[config.mk]
export PLATFORM = asap7
export DESIGN_NAME = mem_access_stage
export DESIGN_NICKNAME = d
export VERILOG_FILES = /design/src/rtl/mem_access_stage.sv
export SDC_FILE = /design/constraint.sdc
export NUM_CORES = 1
export LEC_CHECK = 0
export BUFFER_PORTS_ARGS = -buffer_cell BUFx2_ASAP7_75t_R
export CAP_MARGIN = 0
export CORE_UTILIZATION = 49
export CORNER = BC
export CTS_CLUSTER_DIAMETER = 25
export DETAILED_ROUTE_END_ITERATION = 8
export PLACE_DENSITY = 0.83
export SETUP_SLACK_MARGIN = 2.0
export SLEW_MARGIN = 20
export SYNTH_ARGS = -nofsm -noshare
export SYNTH_HDL_FRONTEND = slang
export SYNTH_SLANG_ARGS = --single-unit
[constraint.sdc]
# times in ps, capacitances in fF
create_clock -name clk -period 315 [get_ports clk]
set_input_delay 0 -clock clk [delete_from_list [all_inputs] [get_ports clk]]
set_output_delay 0 -clock clk [all_outputs]
set_load 10 [all_outputs]
[src/rtl/mem_access_stage.sv]
// MEM pipeline stage: aligned data-memory access over a req/gnt/rvalid bus,
// load extraction/extension, store strobes, bus timeout, and the MEM/WB register.
module mem_access_stage #(
  parameter int unsigned TIMEOUT_CYCLES = 255
) (
  input  logic        clk,
  input  logic        rst,
  input  logic [31:0] mem_pc,
  input  logic [31:0] mem_alu_result,
  input  logic [31:0] mem_rs2_val_for_store,
  input  logic [4:0]  mem_rd_addr,
  input  logic        mem_reg_write,
  input  logic        mem_mem_read,
  input  logic        mem_mem_write,
  input  logic [1:0]  mem_load_size,
  input  logic [1:0]  mem_store_size,
  input  logic        mem_load_signed,
  input  logic [31:0] mem_wb_candidate,
  input  logic        mem_csr_hit,
  input  logic [31:0] mem_csr_data,
  output logic        dbus_req,
  output logic        dbus_we,
  output logic [31:0] dbus_addr,
  output logic [31:0] dbus_wdata,
  output logic [3:0]  dbus_wstrb,
  input  logic        dbus_gnt,
  input  logic        dbus_rvalid,
  input  logic [31:0] dbus_rdata,
  output logic        mem_stall,
  output logic [31:0] wb_pc,
  output logic [4:0]  wb_rd_addr,
  output logic        wb_reg_write,
  output logic [31:0] wb_data,
  output logic        wb_misalign,
  output logic        wb_bus_err
);

  typedef enum logic [1:0] {IDLE, GNT, RESP} state_t;

  localparam logic [7:0] TO_LAST = 8'(TIMEOUT_CYCLES - 1);

  state_t      state;
  logic [7:0]  cnt;

  logic        is_access, is_store, is_load, misalign, aligned, timeout;
  logic        complete, load_done, bus_err;
  logic [1:0]  size, addr_lo;
  logic [31:0] shifted, load_val, nonload_val;
  logic [3:0]  strb;

  assign is_access = mem_mem_read | mem_mem_write;
  assign is_store  = mem_mem_write;
  assign is_load   = mem_mem_read & ~mem_mem_write;
  assign size      = is_store ? mem_store_size : mem_load_size;
  assign addr_lo   = mem_alu_result[1:0];
  assign misalign  = is_access & (((size == 2'b01) & addr_lo[0]) |
                                  (size[1] & (addr_lo != 2'b00)));
  assign aligned   = is_access & ~misalign;
  // A load granted late enters RESP already past the limit, hence >= rather than ==.
  assign timeout   = (state != IDLE) && (cnt >= TO_LAST);

  always_comb begin
    complete  = 1'b0;
    load_done = 1'b0;
    bus_err   = 1'b0;
    if (!aligned) begin
      complete = 1'b1;
    end else begin
      case (state)
        IDLE: complete = dbus_gnt & is_store;
        GNT: begin
          if (dbus_gnt) begin
            complete = is_store;
          end else if (timeout) begin
            complete = 1'b1;
            bus_err  = 1'b1;
          end
        end
        RESP: begin
          if (dbus_rvalid) begin
            complete  = 1'b1;
            load_done = 1'b1;
          end else if (timeout) begin
            complete = 1'b1;
            bus_err  = 1'b1;
          end
        end
        default: complete = 1'b1;
      endcase
    end
  end

  always_comb begin
    strb       = 4'b1111;
    dbus_wdata = mem_rs2_val_for_store;
    case (mem_store_size)
      2'b00: begin
        strb       = 4'b0001 << addr_lo;
        dbus_wdata = {4{mem_rs2_val_for_store[7:0]}};
      end
      2'b01: begin
        strb       = addr_lo[1] ? 4'b1100 : 4'b0011;
        dbus_wdata = {2{mem_rs2_val_for_store[15:0]}};
      end
      default: ;
    endcase
  end

  always_comb begin
    shifted = dbus_rdata >> {addr_lo, 3'b000};
    case (mem_load_size)
      2'b00:   load_val = {{24{mem_load_signed & shifted[7]}}, shifted[7:0]};
      2'b01:   load_val = {{16{mem_load_signed & shifted[15]}}, shifted[15:0]};
      default: load_val = shifted;
    endcase
  end

  assign nonload_val = mem_csr_hit ? mem_csr_data : mem_wb_candidate;
  assign mem_stall   = aligned & ~complete;
  // Gated by reset so the bus sees no request while the stage is held in reset.
  assign dbus_req    = rst & aligned & (state != RESP);
  assign dbus_we     = is_store;
  assign dbus_addr   = {mem_alu_result[31:2], 2'b00};
  assign dbus_wstrb  = is_store ? strb : 4'b0000;

  always_ff @(posedge clk or negedge rst) begin
    if (!rst) begin
      state <= IDLE;
      cnt   <= 8'd0;
    end else begin
      case (state)
        IDLE: begin
          if (aligned && !dbus_gnt) begin
            state <= GNT;
            cnt   <= 8'd0;
          end else if (aligned && is_load) begin
            state <= RESP;
            cnt   <= 8'd0;
          end
        end
        GNT: begin
          cnt <= cnt + 8'd1;
          if (bus_err)       state <= IDLE;
          else if (dbus_gnt) state <= is_store ? IDLE : RESP;
        end
        RESP: begin
          cnt <= cnt + 8'd1;
          if (complete) state <= IDLE;
        end
        default: state <= IDLE;
      endcase
    end
  end

  // Stalled cycles push a bubble; pc/rd/data are simply held.
  always_ff @(posedge clk or negedge rst) begin
    if (!rst) begin
      wb_pc        <= 32'd0;
      wb_rd_addr   <= 5'd0;
      wb_reg_write <= 1'b0;
      wb_data      <= 32'd0;
      wb_misalign  <= 1'b0;
      wb_bus_err   <= 1'b0;
    end else if (complete) begin
      wb_pc        <= mem_pc;
      wb_rd_addr   <= mem_rd_addr;
      wb_reg_write <= mem_reg_write & ~misalign & ~bus_err;
      wb_data      <= load_done ? load_val : nonload_val;
      wb_misalign  <= misalign;
      wb_bus_err   <= bus_err;
    end else begin
      wb_reg_write <= 1'b0;
      wb_misalign  <= 1'b0;
      wb_bus_err   <= 1'b0;
    end
  end

endmodule

[asap7_excerpts/config.mk]
# Excerpt of asap7/config.mk
# The design's config.mk overrides what is set with ?=.
export DONT_USE_CELLS          = *x1p*_ASAP7* *xp*_ASAP7*
export DONT_USE_CELLS          += SDF* ICG*
export MIN_ROUTING_LAYER       ?= M2
export MIN_CLK_ROUTING_LAYER   ?= M4
export MAX_ROUTING_LAYER       ?= M7
[asap7_excerpts/tech.lef]
# Excerpt of asap7/lef/asap7_tech_1x_201209.lef
LAYER M2
  TYPE ROUTING ;
  DIRECTION HORIZONTAL ;
  WIDTH 0.018 ;
  PITCH 0.045 0.036 ;
END M2
LAYER M3
  TYPE ROUTING ;
  DIRECTION VERTICAL ;
  PITCH 0.036 ;
  WIDTH 0.018 ;
END M3
LAYER M4
  TYPE ROUTING ;
  DIRECTION HORIZONTAL ;
  PITCH 0.048 ;
  WIDTH 0.024 ;
END M4
LAYER M5
  TYPE ROUTING ;
  DIRECTION VERTICAL ;
  PITCH 0.048 ;
  WIDTH 0.024 ;
END M5
LAYER M6
  TYPE ROUTING ;
  DIRECTION HORIZONTAL ;
  PITCH 0.064 ;
  WIDTH 0.032 ;
END M6
LAYER M7
  TYPE ROUTING ;
  DIRECTION VERTICAL ;
  PITCH 0.064 ;
  WIDTH 0.032 ;
  TYPE ROUTING ;
  DIRECTION VERTICAL ;
END M7
# Excerpt of asap7/lef/asap7sc7p5t_28_R_1x_220121a.lef
SITE asap7sc7p5t
  CLASS CORE ;
  SIZE 0.054 BY 0.270 ;
END asap7sc7p5t
[asap7_excerpts/setRC.tcl]
# Excerpt of asap7/setRC.tcl
# Resistance in kohm and capacitance in fF, per um of wire. Final timing uses extracted values instead.
set_layer_rc -layer M2 -resistance 4.62311E-02 -capacitance 1.84542E-01
set_layer_rc -layer M3 -resistance 3.63251E-02 -capacitance 1.53955E-01
set_layer_rc -layer M4 -resistance 2.03083E-02 -capacitance 1.89434E-01
set_layer_rc -layer M5 -resistance 1.93005E-02 -capacitance 1.71593E-01
set_layer_rc -layer M6 -resistance 1.18619E-02 -capacitance 1.76146E-01
set_layer_rc -layer M7 -resistance 1.25311E-02 -capacitance 1.47030E-01
set_wire_rc -signal -resistance 3.23151E-02 -capacitance 1.73323E-01
set_wire_rc -clock -resistance 5.13971E-02 -capacitance 1.44549E-01
[asap7_excerpts/cells.lib]
/* Excerpt of the cell library that the flow read, with its values unchanged. Cells: for some kinds
   of gate, the type with the most total area after synthesis of the first run. Some cells of the
   worst setup path after synthesis of the first run are included. Some of that path's arcs have
   their delay table, with only the index points near the path's slews and loads. Of an arc's
   conditions, only those that set its delay on the path are kept. Units and nominal conditions, the
   same in each file, are given once. Other cells, attributes and tables are omitted. */
/* asap7/lib/NLDM/asap7sc7p5t_AO_RVT_FF_nldm_211120.lib.gz */
library (asap7sc7p5t_AO_RVT_FF_nldm_211120) {
  delay_model : table_lookup;
  capacitive_load_unit (1,ff);
  leakage_power_unit : "1pW";
  time_unit : "1ps";
  voltage_unit : "1V";
  nom_temperature : 0;
  nom_voltage : 0.77;
  operating_conditions (PVT_0P77V_0C) {
    process : 1;
    temperature : 0;
    voltage : 0.77;
  }
  lu_table_template (delay_template_7x7_x1) {
    variable_1 : input_net_transition;
    variable_2 : total_output_net_capacitance;
  }
  cell (AO21x1_ASAP7_75t_R) {
    area : 0.08748;
    leakage_power () {
      value : 82.0151;
    }
    pin (Y) {
      direction : output;
      function : "(A1 * A2) + (B)";
      timing () {
        related_pin : "B";
        timing_sense : positive_unate;
        timing_type : combinational;
        when : "(!A1 * A2)";
        cell_fall (delay_template_7x7_x1) {
          index_1 ("5, 10, 20, 40");
          index_2 ("0.72, 1.44, 2.88");
          values ( \
            "14.9859, 17.1689, 20.9613", \
            "16.1007, 18.2854, 22.0666", \
            "18.1893, 20.3957, 24.1997", \
            "21.4145, 23.7052, 27.5874" \
          );
        }
      }
    }
    pin (A1) {
      direction : input;
      capacitance : 0.620008;
    }
    pin (A2) {
      direction : input;
      capacitance : 0.634173;
    }
    pin (B) {
      direction : input;
      capacitance : 0.634463;
    }
  }
  cell (AO33x2_ASAP7_75t_R) {
    area : 0.1458;
    pin (Y) {
      direction : output;
      function : "(A1 * A2 * A3) + (B1 * B2 * B3)";
      timing () {
        related_pin : "A3";
        timing_sense : positive_unate;
        timing_type : combinational;
        when : "(A1 * A2 * B1 * B2 * !B3)";
        cell_fall (delay_template_7x7_x1) {
          index_1 ("5, 10");
          index_2 ("1.44, 2.88");
          values ( \
            "30.5098, 33.546", \
            "31.7493, 34.7882" \
          );
        }
      }
    }
    pin (A1) {
      direction : input;
      capacitance : 0.545852;
    }
    pin (A2) {
      direction : input;
      capacitance : 0.48147;
    }
    pin (A3) {
      direction : input;
      capacitance : 0.514887;
    }
    pin (B1) {
      direction : input;
      capacitance : 0.579361;
    }
    pin (B2) {
      direction : input;
      capacitance : 0.521092;
    }
    pin (B3) {
      direction : input;
      capacitance : 0.542474;
    }
  }
}
/* asap7/lib/NLDM/asap7sc7p5t_INVBUF_RVT_FF_nldm_220122.lib.gz */
library (asap7sc7p5t_INVBUF_RVT_FF_nldm_211120) {
  lu_table_template (delay_template_7x7_x1) {
    variable_1 : input_net_transition;
    variable_2 : total_output_net_capacitance;
  }
  cell (BUFx2_ASAP7_75t_R) {
    area : 0.0729;
    leakage_power () {
      value : 86.9786;
    }
    pin (Y) {
      direction : output;
      function : "A";
    }
    pin (A) {
      direction : input;
      capacitance : 0.577042;
    }
  }
  cell (BUFx6f_ASAP7_75t_R) {
    area : 0.1458;
    pin (Y) {
      direction : output;
      function : "A";
      timing () {
        related_pin : "A";
        timing_sense : positive_unate;
        timing_type : combinational;
        cell_fall (delay_template_7x7_x1) {
          index_1 ("5, 10, 20, 40");
          index_2 ("2.88, 5.76, 11.52, 23.04");
          values ( \
            "11.6621, 13.293, 16.0337, 20.8956", \
            "13.3651, 14.9841, 17.745, 22.5971", \
            "16.4406, 18.0847, 20.795, 25.6444", \
            "20.8547, 22.59, 25.426, 30.38" \
          );
        }
      }
    }
    pin (A) {
      direction : input;
      capacitance : 1.33316;
    }
  }
  cell (INVx1_ASAP7_75t_R) {
    area : 0.04374;
    leakage_power () {
      value : 32.6162;
    }
    pin (Y) {
      direction : output;
      function : "!A";
    }
    pin (A) {
      direction : input;
      capacitance : 0.683716;
    }
  }
}
/* asap7/lib/NLDM/asap7sc7p5t_OA_RVT_FF_nldm_211120.lib.gz */
library (asap7sc7p5t_OA_RVT_FF_nldm_211120) {
  lu_table_template (delay_template_7x7_x1) {
    variable_1 : input_net_transition;
    variable_2 : total_output_net_capacitance;
  }
  cell (OAI22x1_ASAP7_75t_R) {
    area : 0.1458;
    pin (Y) {
      direction : output;
      function : "(!A1 * !A2) + (!B1 * !B2)";
      timing () {
        related_pin : "B2";
        timing_sense : negative_unate;
        timing_type : combinational;
        when : "(A1 * A2 * !B1)";
        cell_rise (delay_template_7x7_x1) {
          index_1 ("10, 20");
          index_2 ("0.72, 1.44");
          values ( \
            "10.5679, 12.4544", \
            "13.3828, 15.5821" \
          );
        }
      }
    }
    pin (A1) {
      direction : input;
      capacitance : 1.19764;
    }
    pin (A2) {
      direction : input;
      capacitance : 1.33519;
    }
    pin (B1) {
      direction : input;
      capacitance : 1.10439;
    }
    pin (B2) {
      direction : input;
      capacitance : 1.24926;
    }
  }
}
/* asap7/lib/NLDM/asap7sc7p5t_SIMPLE_RVT_FF_nldm_211120.lib.gz */
library (asap7sc7p5t_SIMPLE_RVT_FF_nldm_250407) {
  lu_table_template (delay_template_7x7) {
    variable_1 : input_net_transition;
    variable_2 : total_output_net_capacitance;
  }
  cell (AND2x2_ASAP7_75t_R) {
    area : 0.08748;
    cell_leakage_power : 91.3895;
    leakage_power () {
      value : 91.3895;
    }
    pin (Y) {
      direction : output;
      function : "(A * B)";
    }
    pin (A) {
      direction : input;
      capacitance : 0.565527;
    }
    pin (B) {
      direction : input;
      capacitance : 0.577011;
    }
  }
  cell (OR4x1_ASAP7_75t_R) {
    area : 0.10206;
    pin (Y) {
      direction : output;
      function : "(A) + (B) + (C) + (D)";
      timing () {
        related_pin : "D";
        timing_sense : positive_unate;
        timing_type : combinational;
        cell_fall (delay_template_7x7) {
          index_1 ("10, 20, 40");
          index_2 ("1.44, 2.88");
          values ( \
            "29.148, 33.85", \
            "30.6621, 35.3639", \
            "33.0999, 37.8695" \
          );
        }
      }
    }
    pin (A) {
      direction : input;
      capacitance : 0.65693;
    }
    pin (B) {
      direction : input;
      capacitance : 0.613645;
    }
    pin (C) {
      direction : input;
      capacitance : 0.612334;
    }
    pin (D) {
      direction : input;
      capacitance : 0.630443;
    }
  }
}
/* asap7/lib/NLDM/asap7sc7p5t_SEQ_RVT_FF_nldm_220123.lib */
library (asap7sc7p5t_SEQ_RVT_FF_nldm_220123) {
  lu_table_template (delay_template_7x7) {
    variable_1 : input_net_transition;
    variable_2 : total_output_net_capacitance;
  }
  cell (DFFASRHQNx1_ASAP7_75t_R) {
    area : 0.37908;
    leakage_power () {
      value : 190.671;
    }
    pin (QN) {
      direction : output;
      function : "IQN";
      timing () {
        related_pin : "CLK";
        timing_sense : non_unate;
        timing_type : rising_edge;
        cell_fall (delay_template_7x7) {
          index_1 ("5, 10");
          index_2 ("1.44, 2.88, 5.76, 11.52");
          values ( \
            "40.4407, 46.7566, 56.3899, 71.9257", \
            "41.9779, 48.2945, 57.9249, 73.4601" \
          );
        }
      }
    }
    pin (CLK) {
      direction : input;
      capacitance : 0.503152;
    }
    pin (D) {
      direction : input;
      capacitance : 0.623429;
    }
    pin (RESETN) {
      direction : input;
      capacitance : 0.802909;
    }
    pin (SETN) {
      direction : input;
      capacitance : 1.16446;
    }
    ff (IQN,IQNN) {
      clear : "!SETN";
      clocked_on : "CLK";
      next_state : "!D";
      preset : "!RESETN";
    }
  }
}
Yosys cells after proc, flatten, opt, wreduce, memory -nomap -nowiden
Cells that the tools add are included.
- register bits: 82
- reduce and logical (&&, ||, !) cells: 13
- eq/ne operators: 9
- shift-type cells: 2
- order comparisons: 1
- bitwise operators: 19
- add/subtract/negate cells: 1
- muxes and demuxes: 33
- operator list (kind ; number):
    $pmux 32 s2 ; 2
    $mux 32 ; 2
    $shr 32x5->32 ; 1
    $mux 8 ; 2
    $pmux 8 s2 ; 1
    $mux 2 ; 7
    $and 1x1->1 ; 13
    $mux 1 ; 13
    $add 8x1->8 const B ; 1
    $eq 2x1->1 const B ; 4
    $ge 8x8->1 const B ; 1
    $mux 4 ; 2
    $pmux 4 s2 ; 1
    $logic_not 2->1 ; 3
    $ne 3x3->1 const B ; 2
    $pmux 2 s3 ; 1
    $reduce_bool 2->1 ; 3
    $ne 2x2->1 const B ; 2
    $not 1->1 ; 4
    $shl 1x2->4 const A ; 1
    $logic_and 1x1->1 ; 3
    $pmux 1 s3 ; 1
    $reduce_and 3->1 ; 1
    $eq 2x2->1 const B ; 1
    other kinds (5) ; 6

Depth between registers and ports, before layout
Gate-level depths: netlist of the first run.
- depth in word-level cells: 11
- depth in mapped cells: 8
- depth with buffers taken out: 6

Least setup slack after synthesis of the first run
No wires, ideal clock.
- path type: register to register
- start point: register cnt[3]
- end point: register wb_data[29]
- buffers on the path: 2
- clock period less this slack: 229.0 ps
- data required time: 299.5 ps
- setup slack: 86.0 ps
- arrival time: 213.6 ps
- cell stages (with the launch flop): 8
- setup time: 15.5 ps
- cell sequence: DFFASRHQNx1 -> OR4x2 -> OR4x1 -> AO21x1 -> BUFx6f -> BUFx6f -> AO33x2 -> OAI22x1
- longest elaborated chain between the ends: 6
- elaborated cells on any way between the ends: 7
- RTL lines (element ; line ; text):
    start, declared ; 43 ; logic [7:0] cnt;
    start signal, assigned ; 142 ; cnt <= cnt + 8'd1;
    start signal, assigned ; 147 ; cnt <= cnt + 8'd1;
    $ge 8x8->1 * ; 60 ; assign timeout = (state != IDLE) && (cnt >= TO_LAST);
    $logic_and 1x1->1 * ; 60 ;
    $mux 1 * ; 74, 83 ;
    $mux 1, on equally long branches ; 80, 72 ;
    $pmux 1 s3 * ; 69 ; case (state)
    $mux 1 * ; 66 ; if (!aligned) begin
    end signal, assigned ; 168 ; wb_data <= load_done ? load_val : nonload_val;
    end, declared ; 33 ; output logic [31:0] wb_data,
Mark *: on every way between the ends. The rest lies on a longest branch, timed or not.
A chain may end at the register's enable or synchronous reset.

Worst setup path after layout of the first run
- start point: register state[1]
- end point: output port mem_stall
- longest elaborated chain between the ends: 8
- elaborated cells on any way between the ends: 12
- RTL lines (element ; line ; text):
    start, declared ; 42 ; state_t state;
    start signal, assigned ; 144 ; else if (dbus_gnt) state <= is_store ? IDLE : RESP;
    $reduce_bool 2->1 ; 60 ;
    $logic_and 1x1->1 ; 60 ;
    $mux 1 ; 74, 83 ;
    $mux 1, on equally long branches ; 80, 72 ;
    $pmux 1 s3 * ; 69 ;
    $mux 1 * ; 66 ;
    $not 1->1 * ; 119 ; assign mem_stall = aligned & ~complete;
    $and 1x1->1 * ; 119 ;
    end, declared ; 29 ; output logic mem_stall,
Marked as above.

Use of the excerpt's cells after synthesis of the first run
- cells by type (cell type ; number ; area (sq um)):
    DFFASRHQNx1 ; 82 ; 31.085
    AO21x1 ; 100 ; 8.748
    AND2x2 ; 90 ; 7.873
    BUFx2 ; 96 ; 6.998
    INVx1 ; 94 ; 4.112
    OAI22x1 ; 17 ; 2.479
    AO33x2 ; 16 ; 2.333
    OR4x1 ; 11 ; 1.123
    BUFx6f ; 3 ; 0.437
    types not in the excerpt (32) ; 262 ; 29.058
    total ; 771 ; 94.245

Slew, load and delay along the worst setup path after synthesis of the first run
No wires, ideal clock.
- path type: register to register
- clock arrival at the launching flip-flop: 0.0 ps
- arc by arc (cell type ; arc ; edge in and out ; input transition (ps) ; load capacitance (fF) ; cell delay (ps)):
    DFFASRHQNx1 ; CLK to QN ; rise to fall ; 0.0 ; 3.67 ; 47.9
    OR4x2 ; C to Y ; fall to fall ; 30.6 ; 4.81 ; 42.4
    OR4x1 ; D to Y ; fall to fall ; 21.0 ; 1.87 ; 32.2
    AO21x1 ; B to Y ; fall to fall ; 16.1 ; 1.33 ; 19.2
    BUFx6f ; A to Y ; fall to fall ; 10.2 ; 7.21 ; 15.7
    BUFx6f ; A to Y ; fall to fall ; 9.5 ; 5.65 ; 14.8
    AO33x2 ; A3 to Y ; fall to fall ; 8.2 ; 1.23 ; 30.9
    OAI22x1 ; B2 to Y ; fall to rise ; 10.7 ; 0.62 ; 10.5
- arrival time: 213.6 ps
- data required time: 299.5 ps
- setup slack: 86.0 ps

==> results list, run 1 <==
- The first global-routing pass estimated 4.88 mm of wire.
* Number of vias in the routed layout: 10.8k
- Across the run, the number of max-cap violations was 0.
* TritonCTS clock tree: built
- The count of buffers added on input and output ports is 290.
* Type of the worst setup path: flop to output pin
- In this run the power density over the cells is 14000 nW/um^2.
- Cell taking the most area after synthesis: DFFASRHQNx1_ASAP7_75t_R
* R2r endpoint: wb_data[30]
* # clock sinks: 82
* Ant diodes: 0
* Synthesis-stage register bit count: 82
- Total power of the final layout: 0.00192 W
- DRC violations left: 0
* Antenna-violating nets left: 0
* M2 Routed Length: 904 um
* Async set-reset flop share out of synthesis: 100%
- In the synthesized netlist the dominant register cell turns out to be DFFASRHQNx1_ASAP7_75t_R.
- Area of the mapped netlist: 94.2 sq um
- No sink is reached through more buffers than the 2 on the longest clock path.
- Fraction of final layout cells with drive strength greater than 1: 57.4%
* Endpoints failing setup: 0
* Resized cells post-CTS: 0
- Worst hold-check path type: primary input to output pin
* Highest routing layer actually used: M7
* Rel. slew slack: 35.5%
- Critical register-to-register path startpoint: state[1]
* Cell row count: 51
- For this run the aggregate overflow at the end of global routing stands at 0.
* Post-route clock period utilization: 94.7%
* Core outline area: 190 sq um
- Tracing the worst setup path back leads to its startpoint at state[1].
- Placer congestion estimate: 0.593
- The synthesized design devotes to its leading area cell type 33.0% of total area.
* Starting density of the core: 49.5%
* Maximum frequency from static timing analysis: 3350 MHz
- Clock transition at the registers of the reported paths: 20 ps
* CTS H-Tree Depth: 3
- At the pin with the least slew margin, the transition time is 207 ps.
- Number of clock buffers inserted by TritonCTS: 9
- Wire segments on M3 add up to 1.67 mm in the final route.
- For the worst setup path, the data arrival time is 298 ps.
- First-pass detailed-route iteration total: 4
- Vias in the first global route: 9575
- Final critical-path required period: 298 ps
- Setup repair after global routing left no endpoint under its margin.
- The final layout contains 1546 nets.
- Post-Route Utilization: 72.3%
- Final Hold Vio Count: 0
- Max VDD drop: 5.01 mV
* Endpoint of the most critical setup path: mem_stall
* Vias per cell: 7.47
- STA classifies the critical path startpoint as a flop.
- For this block, the initial DRC count from the detailed router was 355.
- Final worst clock skew: 3.25 ps
- Avg WL per Cell: 2.42 um
* Leakage component of the power: 71.8 nW
- The worst setup path is captured at an output pin.
- Overall die height: 15.9 um
- Final total negative setup slack: 0 ps
- For this run, the number of Yosys warnings is 1.
- The flow ran to the end, and the final reports show no timing, DRC or antenna violations.
* Die W: 15.9 um
- Mean post-synth cell area: 0.122 sq um
* Wire length reported by the detailed router: 3.49 mm
- The number of setup buffers added after CTS is 0.
* Number of max-slew violations in the final report: 0
- Register area share after synthesis: 33.0%
- Dpl hpwl: 2.12 mm
- The floorplan step defined a die boundary enclosing 252 sq um.
- Clock tree synthesis selected as its root buffer the cell BUFx4_ASAP7_75t_R.
- For this design the top-level I/O count stands at 353.
- After clock tree synthesis, the flow added hold-fix buffers numbering 235.
* Setup slack of the worst register-to-register path: 22 ps
* Cell count after synthesis: 771
- In this run, distinct cell masters in the synthesized netlist total 41.
- Data on the critical path is required at its endpoint by 315 ps.
- The clock reaches the later pin of the worst-skew pair after 49 ps.
* Overall track demand over capacity in global routing: 15.3%
- In the detailed route, the total length drawn on M4 is 704 um.
- In this run the worst path has a maximum fanout of 19.
* Depth of the worst register-to-register path: 8
- After synthesis, the cell types taking the most area are DFFASRHQNx1_ASAP7_75t_R, AO21x1_ASAP7_75t_R, AND2x2_ASAP7_75t_R.
- Synthesis-to-layout area growth: 46.0%
* Pin count of the biggest net entering global routing: 63
[synthesized netlist by cell type (all sizes together), types with 3 or more instances]
| master | n |
|---|---|
| AOI22 | 8 |
| BUF | 108 |
| AO32 | 9 |
| AO221 | 9 |
| AO21 | 100 |
| AND3 | 5 |
| OR4 | 12 |
| OR2 | 4 |
| OAI22 | 17 |
| OA21 | 21 |
| OA33 | 8 |
| NAND2 | 41 |
| NOR2 | 8 |
| OA211 | 16 |
| AND4 | 55 |
| AOI21 | 7 |
| INV | 96 |
| AO31 | 8 |
| AO33 | 16 |
| AO22 | 8 |
| DFFASRHQN | 82 |
| OAI21 | 3 |
| AND2 | 90 |
| OR3 | 28 |
[cell type report]
cell class / count / area (sq um)
Inverter: 96 / 4.23
Clock inverter: 5 / 0.919
Multi-Input combinational cell: 483 / 50.6
Sequential cell: 82 / 31.1
Tap cell: 102 / 2.97
Clock buffer: 11 / 1.39
Tie cell: 84 / 3.67
Timing Repair Buffer: 580 / 42.7
Fill cell: 833 / 52.8
[kinds of logic (layout without fill, tap and decap cells)]
group	Yosys count	count (layout)	share of synthesized area, %
XOR/XNOR	1	1	0.170
AO/OA/AOI/OAI	237	237	29.5
other	2	84	0.0928
AND/OR/NAND/NOR	245	245	24.0
flip-flops	82	82	33.0
buffers and inverters	204	692	13.2
[through the flow]
step                cells  hold WS, ps  setup WS (ps)  cell area [sq um]
finish               1443        0.204           16.8                138
global route         1443        0.222           8.05                138
CTS                  1405        -4.48           19.5                135
detailed placement   1154        0.205           62.1                115
global placement     1154        0.205           67.4                115
floorplan             853        -16.9           86.0               97.8
[layout by cell type (no fill, tap or decap), drive strengths merged, types with 7 or more instances in the layout]
master and n:
BUF 591, AO21 100, INV 99, AND2 90
DFFASRHQN 82, TIEHI 82, AND4 55, NAND2 41
OR3 28, OA21 21, OAI22 17, OA211 16
AO33 16, OR4 12, AO221 9, AO32 9
NOR2 8, OA33 8, AO22 8, AOI22 8
AO31 8, AOI21 7
[worst min-delay path by stage]
stage                             startpoint       endpoint  depth (start not counted)
final                     mem_alu_result[11]  dbus_addr[11]                          0
after global routing       mem_alu_result[4]   dbus_addr[4]                          0
after CTS                     dbus_rdata[26]    wb_data[10]                          5
after detailed placement  mem_alu_result[10]  dbus_addr[10]                          0
after global placement    mem_alu_result[10]  dbus_addr[10]                          0
after floorplan                          rst         cnt[0]                          0
[where the power goes]
group	switching (W)	leakage, nW	internal [W]
combinational	0.000706	60.8	0.000436
clock	0.000161	1.54	0.000124
sequential	0.0000581	9.43	0.000439
total	0.000925	71.8	0.000998
[sequential cells by signal (all words and copies together), names as in the netlist]
register,flops
wb_data,32
wb_pc,32
cnt,8
wb_rd_addr,5
state,2
wb_bus_err,1
wb_misalign,1
wb_reg_write,1
[critical path, stage by stage, from the launching register on]
cell and delay [ps]:
DFFASRHQNx1_ASAP7_75t_R 69, INVx2_ASAP7_75t_R 18, AND3x1_ASAP7_75t_R 27, AOI21x1_ASAP7_75t_R 20
OR3x2_ASAP7_75t_R 56, INVx2_ASAP7_75t_R 25, BUFx2_ASAP7_75t_R 31
[layer usage]
| layer | track usage (%) | vias up |
|---|---|---|
| M7 | 0 | - |
| M6 | 0.0510 | 2 |
| M5 | 4.75 | 10 |
| M4 | 7.53 | 300 |
| M3 | 31.6 | 1387 |
| M2 | 31.0 | 5342 |
| M1 | - | 3736 |
Power figures use the tool's default switching activity.
==> inputs of run 2 (changes only) <==
- CORE_UTILIZATION: 49 -> 40
- PLACE_DENSITY: 0.83 -> 0.7
==> results list, run 2 (synthesized netlist as in run 1, its figures left out) <==
* RSZ-0062 raised after global routing: no
* Final critical-path required period: 301 ps (+2.70 ps)
- The required time of the critical path was 361 ps (+46 ps).
- Total Nets Final: 1549 (+0.19%)
* Critical Path Sink Type: flop
- The largest fanout on the critical path is 43 (+24).
- The worst-case headroom to the max-slew limit was 56.0% (+21 points).
- Synthesis-to-layout area growth: 46.3%
- Leakage component of the power: 72.2 nW (+0.51%)
- Startpoint type of the worst setup path: flop
- The clock tree skew after final layout is 3.07 ps (-0.184 ps).
* # clock sinks: 82 (unchanged)
- Transition time of the tightest slew-check pin: 141 ps (-65.7 ps)
- Max VDD drop: 5.40 mV (+7.7%)
- The die width came to 17.3 um (+9.3%).
- The number of violations of the max-capacitance limit came to 0 (unchanged).
* Cell Chain, Critical Path: OR4x2, OR4x1, AO21x1, BUFx6f, AND4x1, AO21x1, BUFx2
- The cell that appears most often on the critical path is AO21x1_ASAP7_75t_R.
* Clock latency of the later-clocked register in the worst-skew pair: 48 ps (about the same)
- Number of vias in the routed layout: 10.2k (-5.5%)
- TritonCTS clock tree: built
- Multi-input gate area: 50.6 sq um (unchanged)
- Vias in the first global route: 9218 (-3.7%)
- The number of H-tree levels was 3 (unchanged).
* Cell row count: 56 (+9.8%)
- Clock transition at the registers of the reported paths: 19 ps (about the same)
- The final sum of negative setup slack was 0 ps (unchanged).
- For this design, the slowest cell found on the critical path is DFFASRHQNx1_ASAP7_75t_R.
- The global-route congestion overflow total came to 0 (unchanged).
- Pin count of the biggest net entering global routing: 71 (+13%)
* Number of clock buffers inserted by TritonCTS: 9 (unchanged)
* Stage delay of the slowest cell on the critical path: 56 ps (-14 ps)
- Signal arrival time at the worst endpoint: 346 ps (+48 ps)
- The mean number of vias per cell came to 6.99 (-6.4%).
- First-pass GRT wire length: 4.74 mm (-2.9%)
- Setup ws final: 14.1 ps (-2.70 ps)
- The run finished with clean final reports.
- In the final layout, the registers with the most flip-flops are wb_data: 32 flops, wb_pc: 32 flops, cnt: 8 flops.
- The max-slew violation count came to 0 (unchanged).
* Worst hold-check path type: primary input to output pin
- The number of top-level pins was 353 (unchanged).
* Total power per unit cell area: 13900 nW/um^2 (-0.95%)
- Overall die height: 17.3 um (+9.3%)
- The DRC violation count after routing came to 0 (unchanged).
- The number of DRC markers in iteration 0 came to 252 (-29%).
- The placeable core region was 231 sq um (+21%).
- The maximum clock insertion buffer count is 2 (unchanged).
* Number of fill cells in the layout: 1168 (+40%)
- Most frequent cells in the layout: BUFx2_ASAP7_75t_R, AO21x1_ASAP7_75t_R, INVx1_ASAP7_75t_R, AND2x2_ASAP7_75t_R
- The die area came to 301 sq um (+20%).
- Endpoints failing setup: 0 (unchanged)
- Avg WL per Cell: 2.22 um (-8.4%)
- Fraction of final layout cells with drive strength greater than 1: 57.5% (+0.095 points)
- The total wirelength of the detailed-routed design was 3.23 mm (-7.6%).
* Commonest non-fill, non-tap cell in the layout: BUFx2_ASAP7_75t_R
* Resized cells post-CTS: 0 (unchanged)
* Total buffers and inverters traversed by the critical path: 2 (-1)
* Dpl hpwl: 2.21 mm (+4.5%)
- The post-placement worst setup slack was 46.9 ps (-15.2 ps).
- Placer congestion estimate: 0.601 (+1.2%)
- Post-route clock period utilization: 95.5% (+0.86 points)
* First-pass detailed-route iteration total: 4 (unchanged)
- The starting utilization of the core area is 40.8% (-8.7 points).
- The post-route antenna net violation count is 0 (unchanged).
- Ant diodes: 0 (unchanged)
- Flip-flop and latch area: 31.1 sq um (unchanged)
- The quantity of I/O buffers inserted on ports came to 290 (unchanged).
- Type of the worst setup path: flop to flop
- The overall global routing resource usage is 12.2% (-3.1 points).
* Root buffer selected by CTS: BUFx4_ASAP7_75t_R
* Kind of cell with the highest combined delay on the critical path: simple AND/OR/NAND/NOR gates
- Final Hold Vio Count: 0 (unchanged)
* Maximum frequency from static timing analysis: 3320 MHz (-0.90%)
-- run 2: cell count changes in the layout (fill, tap and decap cells not counted), moves of 2 or more --
cell                      change
CKINVDCx5p33_ASAP7_75t_R      -2
BUFx6f_ASAP7_75t_R            +3
BUFx3_ASAP7_75t_R             -4
BUFx2_ASAP7_75t_R             +4
-- run 2: what timing repair did --
action,in CTS,in global routing
setup endpoints to repair,0,0
setup buffers,0,0
hold buffers,237,40
hold endpoints to repair,156,41
-- run 2: worst paths after layout --
| path | startpoint | endpoint | slack [ps] | cells after the start |
|---|---|---|---|---|
| worst max-delay path | cnt[3] | wb_pc[6] | 14 | 7 |
| min in group asynchronous | rst | wb_pc[6] | 6 | 6 |
| worst min-delay path | mem_alu_result[9] | dbus_addr[9] | 0.2 | 0 |
| worst min register to register | wb_data[22] | wb_data[22] | 49 | 2 |
| max in group asynchronous | rst | wb_data[17] | 235 | 7 |
| worst max register to register | cnt[3] | wb_pc[6] | 14 | 7 |
-- run 2: metal layers --
metal / GRT usage [%] / routed length (um) / up-vias
M1: - / - / 3742
M2: 26.7 / 1010 / 5225
M3: 23.5 / 1510 / 1023
M4: 6.46 / 574 / 177
M5: 3.22 / 132 / 16
M6: 0.166 / 2 / 0
M7: 0 / 0 / -
-- run 2: metrics by stage --
stage	power [W]	cells	hold WS, ps	utilization (%)	cell area, sq um
2_1_floorplan	0.00131	853	-16.9	-	97.8
3_3_place_gp	0.00148	1163	0.205	50.1	116
3_5_place_dp	0.00148	1163	0.205	50.1	116
4_1_cts	0.00188	1416	-4.23	58.4	135
5_1_grt	0.00196	1456	0.0985	59.7	138
6_report	0.00191	1456	0.204	59.7	138
-- run 2: final cells by class --
cell class                      count  share of cell area, %
Tap cell                          112                   2.37
Inverter                           96                   3.07
Clock inverter                      4                  0.264
Timing Repair Buffer              583                   31.3
Tie cell                           84                   2.66
Clock buffer                       12                   1.13
Multi-Input combinational cell    483                   36.7
Sequential cell                    82                   22.5
-- run 2: report_power, final --
| part | internal, W | total [W] | switching, W |
|---|---|---|---|
| Combinational | 0.000441 | 0.00114 | 0.000697 |
| Sequential | 0.000439 | 0.000487 | 0.0000485 |
| Clock | 0.000134 | 0.000284 | 0.000150 |
| Total | 0.00101 | 0.00191 | 0.000896 |
